[src/rtl/hangman_driver_if.sv]
// Guess queue, game core link and result signals of the hangman driver.
interface hangman_driver_if;
    logic [4:0] letter_in;
    logic       letter_valid;
    logic       letter_ready;
    logic       letter_err;
    logic       new_game;
    logic [5:0] game_input;
    logic [6:0] game_output;
    logic       result_valid;
    logic       result_hit;
    logic [4:0] result_mask;
    logic [2:0] miss_count;
    logic       game_won;
    logic       game_lost;
    logic       busy;

    // Player/game-core side
    modport master (
        output letter_in, letter_valid, new_game, game_output,
        input  letter_ready, letter_err, game_input, result_valid, result_hit,
               result_mask, miss_count, game_won, game_lost, busy
    );

    // Driver side
    modport slave (
        input  letter_in, letter_valid, new_game, game_output,
        output letter_ready, letter_err, game_input, result_valid, result_hit,
               result_mask, miss_count, game_won, game_lost, busy
    );
endinterface

[src/rtl/hangman_driver.sv]
// Hangman driver: queues guess letters, strobes them into the game core one at a time,
// waits for the core to settle and reports whether each guess revealed a new position.
module hangman_driver #(
    parameter int unsigned FIFO_DEPTH    = 4,
    parameter int unsigned SETTLE_CYCLES = 8,
    parameter int unsigned START_CYCLES  = 3
) (
    input logic             clk,
    input logic             reset,
    hangman_driver_if.slave bus
);
    localparam int unsigned   PtrW       = (FIFO_DEPTH > 1) ? $clog2(FIFO_DEPTH) : 1;
    localparam logic [PtrW:0] Full       = FIFO_DEPTH[PtrW:0];
    localparam logic [3:0]    SettleLast = 4'(SETTLE_CYCLES - 1);
    localparam logic [3:0]    StartLast  = 4'(START_CYCLES - 1);

    typedef enum logic [2:0] {
        StIdle, StStart, StStartWait, StReady, StIssue, StSettle, StEval, StDone
    } state_e;

    state_e          state_q, state_d;
    logic [3:0]      cnt_q, cnt_d;
    logic [4:0]      mem [FIFO_DEPTH];
    logic [PtrW-1:0] wr_ptr_q, rd_ptr_q;
    logic [PtrW:0]   count_q;
    logic [4:0]      pre_mask_q;
    logic [5:0]      game_input_q;
    logic [4:0]      result_mask_q;
    logic [2:0]      miss_q;
    logic            won_q, lost_q, err_q;

    logic full, empty, code_ok, push, pop, flush, hit, game_over;

    assign full      = (count_q == Full);
    assign empty     = (count_q == '0);
    assign code_ok   = (bus.letter_in <= 5'd25);
    assign hit       = |(bus.game_output[4:0] & ~pre_mask_q);
    assign game_over = bus.game_output[5] | bus.game_output[6];

    // A full queue still takes a letter in READY because the head leaves on the same edge
    assign bus.letter_ready = !full || (state_q == StReady);
    assign push = bus.letter_valid && bus.letter_ready && code_ok && !flush;

    assign bus.game_input   = game_input_q;
    assign bus.result_valid = (state_q == StEval);
    assign bus.result_hit   = (state_q == StEval) && hit;
    assign bus.result_mask  = result_mask_q;
    assign bus.miss_count   = miss_q;
    assign bus.game_won     = won_q;
    assign bus.game_lost    = lost_q;
    assign bus.letter_err   = err_q;
    // IDLE counts as not busy so the idle output matches the reset value
    assign bus.busy = !(state_q inside {StIdle, StReady, StDone});

    // Next-state, wait counter, queue pop and flush decisions
    always_comb begin
        state_d = state_q;
        cnt_d   = cnt_q;
        pop     = 1'b0;
        flush   = 1'b0;
        unique case (state_q)
            StIdle: begin
                if (bus.new_game) state_d = StStart;
            end
            StStart: begin
                state_d = StStartWait;
                cnt_d   = '0;
            end
            StStartWait: begin
                if (cnt_q == StartLast) state_d = StReady;
                else                    cnt_d   = cnt_q + 4'd1;
            end
            StReady: begin
                if (bus.new_game) begin
                    flush   = 1'b1;
                    state_d = StStart;
                end else if (!empty) begin
                    pop     = 1'b1;
                    state_d = StIssue;
                end
            end
            StIssue: begin
                state_d = StSettle;
                cnt_d   = '0;
            end
            StSettle: begin
                if (cnt_q == SettleLast) state_d = StEval;
                else                     cnt_d   = cnt_q + 4'd1;
            end
            StEval: begin
                if (game_over) begin
                    flush   = 1'b1;
                    state_d = StDone;
                end else begin
                    state_d = StReady;
                end
            end
            StDone: begin
                flush = 1'b1;
                if (bus.new_game) state_d = StStart;
            end
            default: state_d = StIdle;
        endcase
    end

    // State and wait counter registers
    always_ff @(posedge clk) begin
        if (!reset) begin
            state_q <= StIdle;
            cnt_q   <= '0;
        end else begin
            state_q <= state_d;
            cnt_q   <= cnt_d;
        end
    end

    // Queue pointers and occupancy; pointers wrap naturally since depth is a power of two
    always_ff @(posedge clk) begin
        if (!reset || flush) begin
            wr_ptr_q <= '0;
            rd_ptr_q <= '0;
            count_q  <= '0;
        end else begin
            if (push) wr_ptr_q <= wr_ptr_q + 1'b1;
            if (pop)  rd_ptr_q <= rd_ptr_q + 1'b1;
            case ({push, pop})
                2'b10:   count_q <= count_q + 1'b1;
                2'b01:   count_q <= count_q - 1'b1;
                default: count_q <= count_q;
            endcase
        end
    end

    // Queue storage; a read of the head on a full push+pop edge sees the old entry
    always_ff @(posedge clk) begin
        if (push) mem[wr_ptr_q] <= bus.letter_in;
    end

    // Game core drive, guess evaluation and sticky game status
    always_ff @(posedge clk) begin
        if (!reset) begin
            game_input_q  <= '0;
            pre_mask_q    <= '0;
            result_mask_q <= '0;
            miss_q        <= '0;
            won_q         <= 1'b0;
            lost_q        <= 1'b0;
            err_q         <= 1'b0;
        end else begin
            err_q <= bus.letter_valid && !code_ok;
            // Strobe is high only while in START or ISSUE, each of which lasts one cycle
            if (state_d == StStart) game_input_q <= 6'h3f;
            else if (pop)           game_input_q <= {1'b1, mem[rd_ptr_q]};
            else                    game_input_q <= '0;
            if (pop) pre_mask_q <= bus.game_output[4:0];
            if (state_q == StStart) begin
                result_mask_q <= '0;
                miss_q        <= '0;
                won_q         <= 1'b0;
                lost_q        <= 1'b0;
            end else if (state_q == StEval) begin
                result_mask_q <= bus.game_output[4:0];
                if (!hit && miss_q != 3'd7) miss_q <= miss_q + 3'd1;
                won_q  <= bus.game_output[5];
                lost_q <= bus.game_output[6];
            end
        end
    end
endmodule

[src/flat_wrapper.sv]
// flat-port wrapper written by rule: the top's interface ports become plain ports
module hangman_driver_flat 
#(
    parameter int unsigned FIFO_DEPTH    = 4,
    parameter int unsigned SETTLE_CYCLES = 8,
    parameter int unsigned START_CYCLES  = 3
)
  (clk, reset, bus_letter_in, bus_letter_valid, bus_new_game, bus_game_output, bus_letter_ready, bus_letter_err, bus_game_input, bus_result_valid, bus_result_hit, bus_result_mask, bus_miss_count, bus_game_won, bus_game_lost, bus_busy);
  hangman_driver_if bus_i ();
  input logic clk;
  input logic reset;
  input wire logic [$bits(bus_i.letter_in)-1:0] bus_letter_in;
  input wire logic [$bits(bus_i.letter_valid)-1:0] bus_letter_valid;
  input wire logic [$bits(bus_i.new_game)-1:0] bus_new_game;
  input wire logic [$bits(bus_i.game_output)-1:0] bus_game_output;
  output wire logic [$bits(bus_i.letter_ready)-1:0] bus_letter_ready;
  output wire logic [$bits(bus_i.letter_err)-1:0] bus_letter_err;
  output wire logic [$bits(bus_i.game_input)-1:0] bus_game_input;
  output wire logic [$bits(bus_i.result_valid)-1:0] bus_result_valid;
  output wire logic [$bits(bus_i.result_hit)-1:0] bus_result_hit;
  output wire logic [$bits(bus_i.result_mask)-1:0] bus_result_mask;
  output wire logic [$bits(bus_i.miss_count)-1:0] bus_miss_count;
  output wire logic [$bits(bus_i.game_won)-1:0] bus_game_won;
  output wire logic [$bits(bus_i.game_lost)-1:0] bus_game_lost;
  output wire logic [$bits(bus_i.busy)-1:0] bus_busy;
  assign bus_i.letter_in = bus_letter_in;
  assign bus_i.letter_valid = bus_letter_valid;
  assign bus_i.new_game = bus_new_game;
  assign bus_i.game_output = bus_game_output;
  assign bus_letter_ready = bus_i.letter_ready;
  assign bus_letter_err = bus_i.letter_err;
  assign bus_game_input = bus_i.game_input;
  assign bus_result_valid = bus_i.result_valid;
  assign bus_result_hit = bus_i.result_hit;
  assign bus_result_mask = bus_i.result_mask;
  assign bus_miss_count = bus_i.miss_count;
  assign bus_game_won = bus_i.game_won;
  assign bus_game_lost = bus_i.game_lost;
  assign bus_busy = bus_i.busy;
  hangman_driver #(.FIFO_DEPTH(FIFO_DEPTH), .SETTLE_CYCLES(SETTLE_CYCLES), .START_CYCLES(START_CYCLES)) u_core (.clk(clk), .reset(reset), .bus(bus_i));
endmodule
[config.mk]
export PLATFORM = ihp-sg13g2
export DESIGN_NAME = hangman_driver_flat
export DESIGN_NICKNAME = d
export VERILOG_FILES = /design/src/rtl/hangman_driver_if.sv /design/src/rtl/hangman_driver.sv /design/src/flat_wrapper.sv
export SDC_FILE = /design/constraint.sdc
export NUM_CORES = 1
export LEC_CHECK = 0
export BUFFER_PORTS_ARGS = -buffer_cell sg13g2_buf_4
export CORE_MARGIN = 35
export CORE_UTILIZATION = 57
export DETAILED_ROUTE_END_ITERATION = 10
export PLACE_DENSITY = 0.81
export SYNTH_ARGS = -nofsm -noshare
export SYNTH_HDL_FRONTEND = slang
export SYNTH_SLANG_ARGS = --single-unit
[constraint.sdc]
create_clock -name clk -period 1.5 [get_ports clk]
set_input_delay 0.15 -clock clk [delete_from_list [all_inputs] [get_ports clk]]
set_output_delay 0.15 -clock clk [all_outputs]
set_load 0.005 [all_outputs]
## Word-level counts from Yosys, hierarchy flattened

Memories as Yosys holds them, arrays and structs flattened. A register that Yosys moved wholly into a read port is not among the register bits.
Index checks and enable logic that the tools add are counted.

- Bits in writable memories: 20
- Memories kept: 1
- Register bits after elaboration: 36
- Output and inout port bits: 21
- Bits in latches: 0
- Memory bits (read-only): 0
- Bits of input ports: 16
- Logic and storage cells: 88

- Multiplexer cells: 23
- Divide/modulo/power cells: 0
- Bitwise operators: 4
- Reductions and logical operators: 25
- Magnitude comparators: 1
- Equality and inequality tests: 16
- Add/subtract/negate cells: 6
- Multipliers: 0
- Shift operators: 0

Memory list:

| name | words | bits a word | rd ports | clocked after Yosys merged registers in | write ports | RTL line | RTL |
|---|---|---|---|---|---|---|---|
| u_core.mem | 4 | 5 | 1 | 1 | 1 | hangman_driver.sv:23 | `logic [4:0] mem [FIFO_DEPTH];` |

Operator list:

| operator | number |
|---|---|
| one-hot mux 3 bit (7 select lines) | 1 |
| 2-to-1 mux 3 bit | 6 |
| equality test 3 bit (second input constant) | 5 |
| 2-to-1 mux 6 bit | 2 |
| one-hot mux 4 bit (3 select lines) | 1 |
| 2-to-1 mux 4 bit | 2 |
| 2-to-1 mux 1 bit | 7 |
| adder 3 x 1 -> 3 bit (second input constant) | 2 |
| equality test 3 x 1 -> 1 bit (second input constant) | 2 |
| equality test 3 x 2 -> 1 bit (second input constant) | 2 |
| logical AND 1 bit | 6 |
| zero test 1 bit | 6 |
| zero test 3 bit | 2 |
| one-hot mux 3 bit (2 select lines) | 1 |
| nonzero test 3 bit | 2 |
| OR reduction 2 bit | 3 |
| AND 5 bit | 1 |
| less-or-equal comparator 5 bit (second input constant) | 1 |
| NOT 5 bit | 1 |
| OR reduction 5 bit | 1 |
| adder 2 x 1 -> 2 bit (second input constant) | 2 |
| adder 4 x 1 -> 4 bit (second input constant) | 1 |
| equality test 4 x 2 -> 1 bit (second input constant) | 1 |
| equality test 4 x 3 -> 1 bit (second input constant) | 1 |
| 13 further kinds | 16 |

## Longest topological paths before layout

Gate-level depths: netlist of run 1.

- Depth in word-level cells: 8
- Gate-level depth with buffers: 8
- Gate-level depth less buffers: 7

## Worst setup path after synthesis of run 1

OpenSTA, ideal clock, no wires.

- Path type: reg2reg
- Start point: reg u_core.state_q[2]
- End point: mem u_core.mem[0][0]
- Clock period less this slack: 1,310 ps
- Required time: 1,378 ps
- Arrival time: 1,188 ps
- Library setup time: 122 ps
- Stages on the path, launching flop included: 8
- Setup slack: 190 ps
- Buffers on the path: 1
- Cell sequence: dfrbpq_1 buf_8 nand3b_1 and3_1 nor3_2 inv_2 nor3_2 mux2_1

- Cells in the longest elaborated chain, start to end: 7
- Elaborated cells on any way between the ends: 11
- Those cells by class: eq/ne: 3; mux: 3; reduce/logical: 5

Ends and longest elaborated chain:

| what | RTL line | RTL |
|---|---|---|
| start, declared | hangman_driver.sv:21 | `state_e state_q, state_d;` |
| start signal, assigned | hangman_driver.sv:109 | `state_q <= StIdle;` |
| start signal, assigned | hangman_driver.sv:112 | `state_q <= state_d;` |
| branches (longest 4 deep; another with equality test 3 bit) | - |  |
| logical AND 1 bit * | hangman_driver.sv:42 | `assign push = bus.letter_valid && bus.letter_ready && code_ok && !flush;` |
| 2-to-1 mux 1 bit * | hangman_driver.sv:136 | `if (push) mem[wr_ptr_q] <= bus.letter_in;` |
| 2-to-1 mux 1 bit (not written as such) * | hangman_driver.sv:136 |  |
| end, declared | hangman_driver.sv:23 |  |

Every way passes the cells marked *.

## Final worst setup path of run 1

- Start point: reg u_core.state_q[2]
- End point: reg u_core.game_input_q[0] (netlist: u_core.bus.game_input[0])

- Cells in the longest elaborated chain, start to end: 5
- Elaborated cells on any way between the ends: 19
- Those cells by class: eq/ne: 8; mux: 9; reduce/logical: 2

Ends and longest elaborated chain:

| what | RTL line | RTL |
|---|---|---|
| equality test 3 bit, or another cell as far along | hangman_driver.sv:61 | `unique case (state_q)` |
| OR reduction 2 bit (no source line) / 2-to-1 mux 3 bit (equally long branches) | - |  |
| one-hot mux 3 bit (7 select lines) | hangman_driver.sv:61 |  |
| equality test 3 x 1 -> 1 bit | hangman_driver.sv:152 | `if (state_d == StStart) game_input_q <= 6'h3f;` |
| 2-to-1 mux 6 bit * | hangman_driver.sv:152 |  |
| end signal, assigned | hangman_driver.sv:153 | `else if (pop) game_input_q <= {1'b1, mem[rd_ptr_q]};` |
| end, declared | hangman_driver.sv:27 | `logic [5:0] game_input_q;` |

Mark *: on every way between the ends. The rest lies on a longest branch, timed or not.
A chain may end at the register's enable or synchronous reset.

==> results of run 1 <==
[synth_stat cells (2+ instances only)]
master,instances,area share
a21o_1,2,0.0050
a21oi_1,26,0.047
a221oi_1,2,0.0057
a22oi_1,3,0.0064
and2_1,2,0.0036
and3_1,2,0.0050
buf_1,8,0.011
buf_2,2,0.0036
dfrbpq_1,58,0.56
inv_1,9,0.0097
mux2_1,23,0.082
mux4_1,5,0.038
nand2_1,38,0.054
nand2b_1,9,0.016
nand3_1,8,0.014
nand3b_1,5,0.013
nor2_1,25,0.036
nor3_1,7,0.013
nor3_2,2,0.0065
o21ai_1,12,0.022
or2_1,2,0.0036
xnor2_1,5,0.014
xor2_1,3,0.0086
[layout make-up]
type | count | area, sq um
Clock buffer | 17 | 392
Clock inverter | 6 | 32.7
Fill cell | 341 | 1910
Inverter | 10 | 56.2
Multi-Input combinational cell | 187 | 2060
Sequential cell | 58 | 2840
Tie cell | 58 | 421
Timing Repair Buffer | 62 | 820
[metal layers]
metal	vias up	wire (um)	GRT usage	share of wire
Metal4	0	178	0	0.019
Metal5	-	0	0	0
Metal2	946	5120	0.124	0.56
Metal3	24	3920	0.0751	0.43
Metal1	1171	-	-	-
[cell families (layout without fill, tap and decap cells)]
logic type      Yosys count  count (layout)  synth area share
compound gates           45              45            0.0853
flops                    58              58             0.561
buf+inv                  21              95            0.0308
xor+xnor                  8               8            0.0229
mux                      28              28             0.120
other cells               1              58           0.00143
simple gates            106             106             0.178
[worst paths after layout]
kind                                           startpoint                   endpoint  slack [ns]  cells past startpoint
worst max-delay path                    u_core.state_q[2]   u_core.bus.game_input[0]        0.11                      7
worst min-delay path                     bus_letter_in[3]      u_core.bus.letter_err        0.02                      3
worst max register to register          u_core.state_q[2]   u_core.bus.game_input[0]        0.11                      7
worst min register to register  u_core.bus.result_mask[2]  u_core.bus.result_mask[2]        0.30                      2
[critical path, stage by stage, from the launching register on]
cell	delay (ns)
dfrbpq_1	0.24
buf_1	0.15
buf_1	0.16
o21ai_1	0.13
nand2b_1	0.07
a22oi_1	0.10
nand3b_1	0.28
a21oi_1	0.13
[power by group]
part / switching, uW / internal [uW]
combinational: 141 / 223
clock: 440 / 813
sequential: 89.6 / 2390
total: 670 / 3430
[sequential cells by signal (all words and copies together) (netlist names), 3 cells and up, named ones only]
signal                  flops
u_core.mem                 20
u_core.bus.game_input       6
u_core.bus.result_mask      5
u_core.pre_mask_q           5
u_core.cnt_q                4
u_core.bus.miss_count       3
u_core.count_q              3
u_core.state_q              3
[layout by cell type (no fill, tap or decap), types with 3 or more instances in the layout]
cell type      instances
a21oi_1               26
a22oi_1                3
buf_1                 13
buf_4                 38
buf_8                 17
dfrbpq_1              58
dlygate4sd3_1          9
inv_1                 15
mux2_1                23
mux4_1                 5
nand2_1               38
nand2b_1               9
nand3_1                8
nand3b_1               5
nor2_1                25
nor3_1                 7
o21ai_1               12
tiehi                 58
xnor2_1                5
xor2_1                 3
[metrics by stage]
stage	instance area [sq um]	hold WS [ns]	cells
global route	6620	0.00199	398
global placement	6010	0.284	364
CTS	6580	0.0111	396
finish	6620	0.0248	398
floorplan	5480	0.234	324
detailed placement	6010	0.288	364
[timing repair]
item / 4_1_cts / 5_1_grt
hold endpoints to repair: 12 / 0
setup buffers: 0 / 2
resized for setup: 0 / 4
setup endpoints to repair: 0 / 23
hold buffers: 9 / 0
==> impl_metrics.py, run 1 <==
metrics = {
    "grt": {
        "grt_start_max_net_pins": 17,
        "overflow": 0,
        "grt_pass1_vias": 2262,
        "groute.usage.overall": 0.0486,
        "grt_first_pass_wirelength_um": 14500,
        "antenna_found_initial": 0,
    },
    "floorplan": {
        "dieArea_sq_um": 27000,
        "fp.coreArea_sq_um": 8530,
        "die_x_um": 164,
        "boundaryPins": 37,
        "fp.dieH_um": 164,
        "num_rows": 24,
        "initial_core_util": 0.593,
        "tap_cells": 0,
    },
    "timing": {
        "fin_crit_ns": 1.39,
        "max_freq_mhz": 717,
        "slew_headroom": 0.869,
        "slew_violations": 0,
        "drv_fanout": 1,
        "setup_viol": 0,
        "worst_pin_slew_ns": 0.329,
        "tns_ns": 0,
        "finClkSkew_ns": 0.00494,
        "fin_crit_sh": 0.930,
        "timing.final.ws_setup_ns": 0.105,
        "final-hold-violation-count": 0,
        "rsz0062_at_grt": "no",
    },
    "pwr": {
        "power_uw": 4100,
        "power_density_nw_per_um2": 619,
        "leakage_uw": 0.167,
        "ir_worst_vdd_v": 0.00711,
    },
    "clock_tree": {
        "insertion_delay_ns": 0.33,
        "ctsRootBufferMaster": "buf_4",
        "ctsLongestPathBuffers": 2,
        "ctsHtreeMaxLevel": 4,
        "cts_tree": "done",
        "clock_sinks": 58,
        "cts_buffers": 17,
        "path_clk_slew_ns": 0.03,
    },
    "critical_path": {
        "crit_required_ns": 1.69,
        "critPathCaptureType": "flip-flop",
        "arrival_ns": 1.59,
        "critPathLaunchType": "flip-flop",
        "crit_path_max_fanout": 7,
        "path_class": "flip-flop to flip-flop",
    },
    "drt": {
        "drc_errors": 0,
        "wl_um": 9210,
        "vias": 2141,
        "ant_nets": 0,
        "via_per_inst": 5.38,
        "firstDrtPassIters": 4,
        "drtIter0Drc": 99,
        "wl_per_cell_um": 23.1,
    },
    "synthesis": {
        "ys_types": 32,
        "yosys_register_bits": 58,
        "synth_area_sq_um": 5060,
        "seq_area_frac_synth": 0.561,
        "yosys_warnings": 1,
        "synth_ff_type": "dfrbpq_1",
        "syn_area_per_cell_sq_um": 19.0,
        "netlist_instances": 267,
    },
    "layout": {
        "nets": 410,
        "drive_gt1_frac": 0.156,
        "syn_to_final_growth_pct": 30.8,
        "final_core_util": 0.776,
        "diodes": 0,
    },
    "placement": {
        "pre_cts_ws_ns": 0.0315,
        "place.gp.congestion": 0.520,
        "detailed_place_hpwl_um": 7100,
        "portBuffers": 36,
    },
    "min_path": {
        "worstHoldPathType": "input pin to flip-flop",
    },
    "run_status": {
        "violations": "max-fanout violations",
        "outcome": "finished with violations",
    },
    "run": {
        "maxCapViolations": 0,
    },
}
Note: power is estimated with default switching activity, not from simulation.
==> run 2: changes to the inputs <==
--- a/config.mk
+++ b/config.mk
@@ -5,11 +5,12 @@
 export SDC_FILE = /design/constraint.sdc
 export NUM_CORES = 1
 export LEC_CHECK = 0
-export BUFFER_PORTS_ARGS = -buffer_cell sg13g2_buf_4
+export BUFFER_PORTS_ARGS = -buffer_cell sg13g2_buf_2
 export CORE_MARGIN = 35
 export CORE_UTILIZATION = 57
 export DETAILED_ROUTE_END_ITERATION = 10
 export PLACE_DENSITY = 0.81
+export SKIP_CTS_REPAIR_TIMING = 1
 export SYNTH_ARGS = -nofsm -noshare
 export SYNTH_HDL_FRONTEND = slang
 export SYNTH_SLANG_ARGS = --single-unit
==> impl_metrics.py, run 2 (synthesized netlist as in run 1, its figures left out) <==
metrics = {
    "run_status": {
        "outcome": "finished with violations",
        "violations": "max-fanout violations",
    },
    "layout": {
        "seqCellArea_sq_um": 2840,
        "largest_reg_flops": 20,
        "nets": 412,
        "layout_common_cells": "dfrbpq_1, tiehi, buf_2",
        "fillers": 345,
        "syn_to_final_growth_pct": 26.6,
        "multi_input_area_sq_um": 2060,
        "diodes": 0,
        "drive_gt1_frac": 0.155,
        "regMostFlops": "u_core.mem",
        "final_core_util": 0.751,
    },
    "timing": {
        "holdWs_ns": 0.0164,
        "final-hold-violation-count": 0,
        "worst_pin_slew_ns": 0.391,
        "fin_crit_ns": 1.39,
        "rsz0062_at_grt": "no",
        "tns_ns": 0,
        "finClkSkew_ns": 0.00493,
        "slew_headroom": 0.844,
        "drv_fanout": 1,
        "max_freq_mhz": 719,
        "slew_violations": 0,
        "fin_crit_sh": 0.927,
        "setup_viol": 0,
    },
    "floorplan": {
        "dieArea_sq_um": 27000,
        "boundaryPins": 37,
        "die_x_um": 164,
        "fp.dieH_um": 164,
        "num_rows": 24,
        "tap_cells": 0,
        "initial_core_util": 0.593,
        "fp.coreArea_sq_um": 8530,
    },
    "grt": {
        "grt_first_pass_wirelength_um": 13700,
        "groute.usage.overall": 0.0464,
        "grt_pass1_vias": 2181,
        "overflow": 0,
        "grt_start_max_net_pins": 17,
        "antenna_found_initial": 0,
    },
    "placement": {
        "detailed_place_hpwl_um": 6950,
        "portBuffers": 36,
        "place.gp.congestion": 0.522,
    },
    "min_path": {
        "worstHoldPathType": "input pin to flip-flop",
        "whs_path_depth": 3,
        "hp-start": "bus_game_output[1]",
        "whs_endpoint": "u_core.pre_mask_q[1]",
    },
    "drt": {
        "drc_errors": 0,
        "vias": 2191,
        "firstDrtPassIters": 4,
        "via_per_inst": 5.48,
        "drtIter0Drc": 129,
        "wl_per_cell_um": 22.9,
        "wl_um": 9180,
        "ant_nets": 0,
    },
    "pwr": {
        "p_sw_uw": 683,
        "ir_worst_vdd_v": 0.00679,
        "combPwrFrac": 0.088,
        "power_density_nw_per_um2": 639,
        "leakage_uw": 0.177,
        "p_sw_frac": 0.167,
        "seq_power_share": 0.606,
        "clkPwrFrac": 0.306,
        "power_uw": 4090,
        "intPower_uw": 3410,
    },
    "critical_path": {
        "path_class": "flip-flop to flip-flop",
        "rrSetupSlack_ns": 0.11,
        "ff2ff_path_depth": 6,
        "arrival_ns": 1.60,
        "crit_path_max_fanout": 7,
        "critPathLaunchType": "flip-flop",
        "crit_required_ns": 1.71,
        "r2r-start": "u_core.state_q[1]",
        "critPathCaptureType": "flip-flop",
        "reg2reg_to": "u_core.mem[1][1]",
    },
    "clock_tree": {
        "ctsLongestPathBuffers": 2,
        "clock_sinks": 58,
        "cts_buffers": 17,
        "ctsRootBufferMaster": "buf_4",
        "path_clk_slew_ns": 0.03,
        "insertion_delay_ns": 0.33,
        "cts_tree": "done",
        "ctsHtreeMaxLevel": 4,
    },
    "run": {
        "maxCapViolations": 0,
    },
}
## run 2: cell count changes in the layout (fill, tap and decap cells not counted)
| cell | previous run | this run |
|---|---|---|
| buf_4 | 38 | 2 |
| buf_1 | 13 | 17 |
| buf_8 | 17 | 16 |
| dlygate4sd3_1 | 9 | 7 |
| buf_2 | 2 | 39 |
## run 2: per-stage QoR
stage	area [sq um]	std cells	setup WS, ns
floorplan	5480	324	0.190
global placement	5830	367	0.154
detailed placement	5830	367	0.107
CTS	6260	390	0.0189
global route	6410	400	0.00243
finish	6410	400	0.109
## run 2: final cells by class
class,instances,area share
repair buffers,64,0.0946
clock inverters,6,0.00510
flip-flops and latches,58,0.444
clock buffers,17,0.0612
multi-input cells,187,0.321
tie cells,58,0.0657
inverters,10,0.00878
## run 2: worst max path at each step
| stage | endpoint | depth (start not counted) | slack [ns] | from |
|---|---|---|---|---|
| floorplan | u_core.mem[0][0] | 7 | 0.19 | u_core.state_q[2] |
| global placement | u_core.mem[1][4] | 6 | 0.15 | u_core.state_q[1] |
| detailed placement | u_core.mem[1][1] | 6 | 0.11 | u_core.state_q[1] |
| CTS | bus_result_valid | 7 | 0.02 | u_core.state_q[0] |
| global route | bus_result_valid | 7 | 0.002 | u_core.state_q[0] |
| finish | u_core.mem[1][1] | 6 | 0.11 | u_core.state_q[1] |
## run 2: metal layers
metal	vias up	part of all wire	track usage	routed length, um
Metal1	1169	-	-	-
Metal2	980	0.56	0.115	5160
Metal3	42	0.42	0.0751	3860
Metal4	0	0.017	0	154
Metal5	-	0	0	0
## run 2: critical path, stage by stage, from the launching register on
cell	delay, ns
dfrbpq_1	0.21
nand3b_1	0.17
and3_1	0.16
nor3_2	0.21
nand2_2	0.12
nor2_2	0.19
mux2_1	0.21
## run 2: power by group through the flow
stage          Sequential, uW  Combinational, uW  Clock (uW)
4_1_cts                  2480                340        1280
6_report                 2480                358        1250
3_5_place_dp             2500                337           0
2_1_floorplan            2470                250           0
5_1_grt                  2500                396        1350
3_3_place_gp             2490                322           0
==> run 3: changes to the inputs <==
--- a/config.mk
+++ b/config.mk
@@ -7,9 +7,9 @@
 export LEC_CHECK = 0
 export BUFFER_PORTS_ARGS = -buffer_cell sg13g2_buf_2
 export CORE_MARGIN = 35
-export CORE_UTILIZATION = 57
+export CORE_UTILIZATION = 41
 export DETAILED_ROUTE_END_ITERATION = 10
-export PLACE_DENSITY = 0.81
+export PLACE_DENSITY = 0.61
 export SKIP_CTS_REPAIR_TIMING = 1
 export SYNTH_ARGS = -nofsm -noshare
 export SYNTH_HDL_FRONTEND = slang
==> impl_metrics.py, run 3 (synthesized netlist as in run 1, its figures left out) <==
metrics = {
    "critical_path": {
        "path_cells": "nand3b_1, and3_1, nor3_2, buf_1, mux2_1, xnor2_1, nor2_1",
        "critPathMaxStageDelay_ns": 0.24,
        "critPathLaunchType": "flip-flop",
        "critPathCaptureType": "flip-flop",
        "crit_required_ns": 1.70,
        "crit_path_max_fanout": 7,
        "cp_slowest_cell": "dfrbpq_1",
        "crit_family": "simple AND/OR/NAND/NOR gates",
        "arrival_ns": 1.61,
        "path_class": "flip-flop to flip-flop",
        "cp_num_buf_inv": 1,
    },
    "timing": {
        "setup_viol": 0,
        "slew_violations": 0,
        "final-hold-violation-count": 0,
        "worst_pin_slew_ns": 0.297,
        "fin_crit_sh": 0.938,
        "fin_crit_ns": 1.41,
        "tns_ns": 0,
        "holdWs_ns": 0.00882,
        "finClkSkew_ns": 0.00388,
        "drv_fanout": 1,
        "rsz0062_at_grt": "no",
        "max_freq_mhz": 710,
        "slew_headroom": 0.881,
    },
    "pwr": {
        "leakage_uw": 0.367,
        "power_uw": 4090,
        "power_density_nw_per_um2": 640,
        "ir_worst_vdd_v": 0.00468,
        "combPwrFrac": 0.086,
        "p_sw_uw": 672,
        "seq_power_share": 0.606,
        "p_sw_frac": 0.165,
        "intPower_uw": 3410,
        "clkPwrFrac": 0.309,
    },
    "drt": {
        "vias": 2076,
        "drtIter0Drc": 74,
        "wl_um": 8790,
        "firstDrtPassIters": 4,
        "drc_errors": 0,
        "via_per_inst": 5.23,
        "ant_nets": 0,
        "wl_per_cell_um": 22.2,
    },
    "floorplan": {
        "dieArea_sq_um": 32800,
        "tap_cells": 0,
        "fp.dieH_um": 181,
        "boundaryPins": 37,
        "fp.coreArea_sq_um": 11700,
        "num_rows": 28,
        "die_x_um": 181,
        "initial_core_util": 0.431,
    },
    "placement": {
        "place.gp.congestion": 0.518,
        "dpl.cell_count": 364,
        "detailed_place_hpwl_um": 6750,
        "portBuffers": 36,
    },
    "layout": {
        "drive_gt1_frac": 0.151,
        "largest_reg_flops": 20,
        "stdcell_count": 397,
        "fillers": 654,
        "layout_common_cells": "dfrbpq_1, tiehi, nand2_1",
        "syn_to_final_growth_pct": 26.2,
        "regMostFlops": "u_core.mem",
        "final_core_util": 0.544,
        "diodes": 0,
        "nets": 409,
    },
    "clock_tree": {
        "ctsRootBufferMaster": "buf_4",
        "clock_sinks": 58,
        "ctsLongestPathBuffers": 2,
        "cts_buffers": 17,
        "insertion_delay_ns": 0.33,
        "cts_tree": "done",
        "ctsHtreeMaxLevel": 4,
        "path_clk_slew_ns": 0.03,
    },
    "run_status": {
        "violations": "max-fanout violations",
        "outcome": "finished with violations",
    },
    "grt": {
        "antenna_found_initial": 0,
        "grt_first_pass_wirelength_um": 13600,
        "grt_pass1_vias": 2176,
        "grt_start_max_net_pins": 17,
        "groute.usage.overall": 0.0369,
        "overflow": 0,
    },
    "min_path": {
        "worstHoldPathType": "input pin to flip-flop",
    },
    "run": {
        "maxCapViolations": 0,
    },
}
==> run 3: changes by cell type in the layout (fill, tap and decap cells not counted), sizes merged <==
cell,previous run,this run
dlygate4sd3,7,6
buf,74,72
==> run 3: power by group through the flow <==
| stage | Clock [uW] | Combinational, uW | Sequential, uW |
|---|---|---|---|
| 5_1_grt | 1360 | 390 | 2490 |
| 3_3_place_gp | 0 | 323 | 2500 |
| 3_5_place_dp | 0 | 328 | 2500 |
| 2_1_floorplan | 0 | 250 | 2470 |
| 6_report | 1260 | 350 | 2480 |
| 4_1_cts | 1300 | 332 | 2480 |
==> run 3: path summary, 6_finish.rpt <==
path	startpoint	to	slack (ns)	depth (start not counted)
worst min register to register	u_core.pre_mask_q[4]	u_core.pre_mask_q[4]	0.30	2
worst min-delay path	bus_game_output[1]	u_core.pre_mask_q[1]	0.009	3
worst max-delay path	u_core.state_q[0]	u_core.count_q[1]	0.09	7
worst max register to register	u_core.state_q[0]	u_core.count_q[1]	0.09	7
==> run 3: final cells by class <==
cell class	count	area, sq um	area share
tie cells	58	421	0.0659
multi-input cells	187	2060	0.322
clock inverters	6	32.7	0.00511
clock buffers	17	392	0.0614
inverters	10	56.2	0.00881
repair buffers	61	586	0.0918
flip-flops and latches	58	2840	0.445
==> run 3: per-stage QoR <==
stage	cell area, sq um	worst slack, ns
5_1_grt	6390	0.00169
3_3_place_gp	5810	0.127
3_5_place_dp	5810	0.109
4_1_cts	6240	0.0855
6_report	6390	0.0924
2_1_floorplan	5480	0.190
==> run 3: layer usage <==
| layer | track usage | wire length [um] | vias to the layer above |
|---|---|---|---|
| Metal1 | - | - | 1165 |
| Metal2 | 0.0857 | 4540 | 900 |
| Metal3 | 0.0642 | 4200 | 11 |
| Metal4 | 0 | 50 | 0 |
| Metal5 | 0 | 0 | - |
==> run 3: tightest hold or removal path: stages <==
cell     delay [ns]
buf_2          0.07
nand2_1        0.03
a21oi_1        0.05
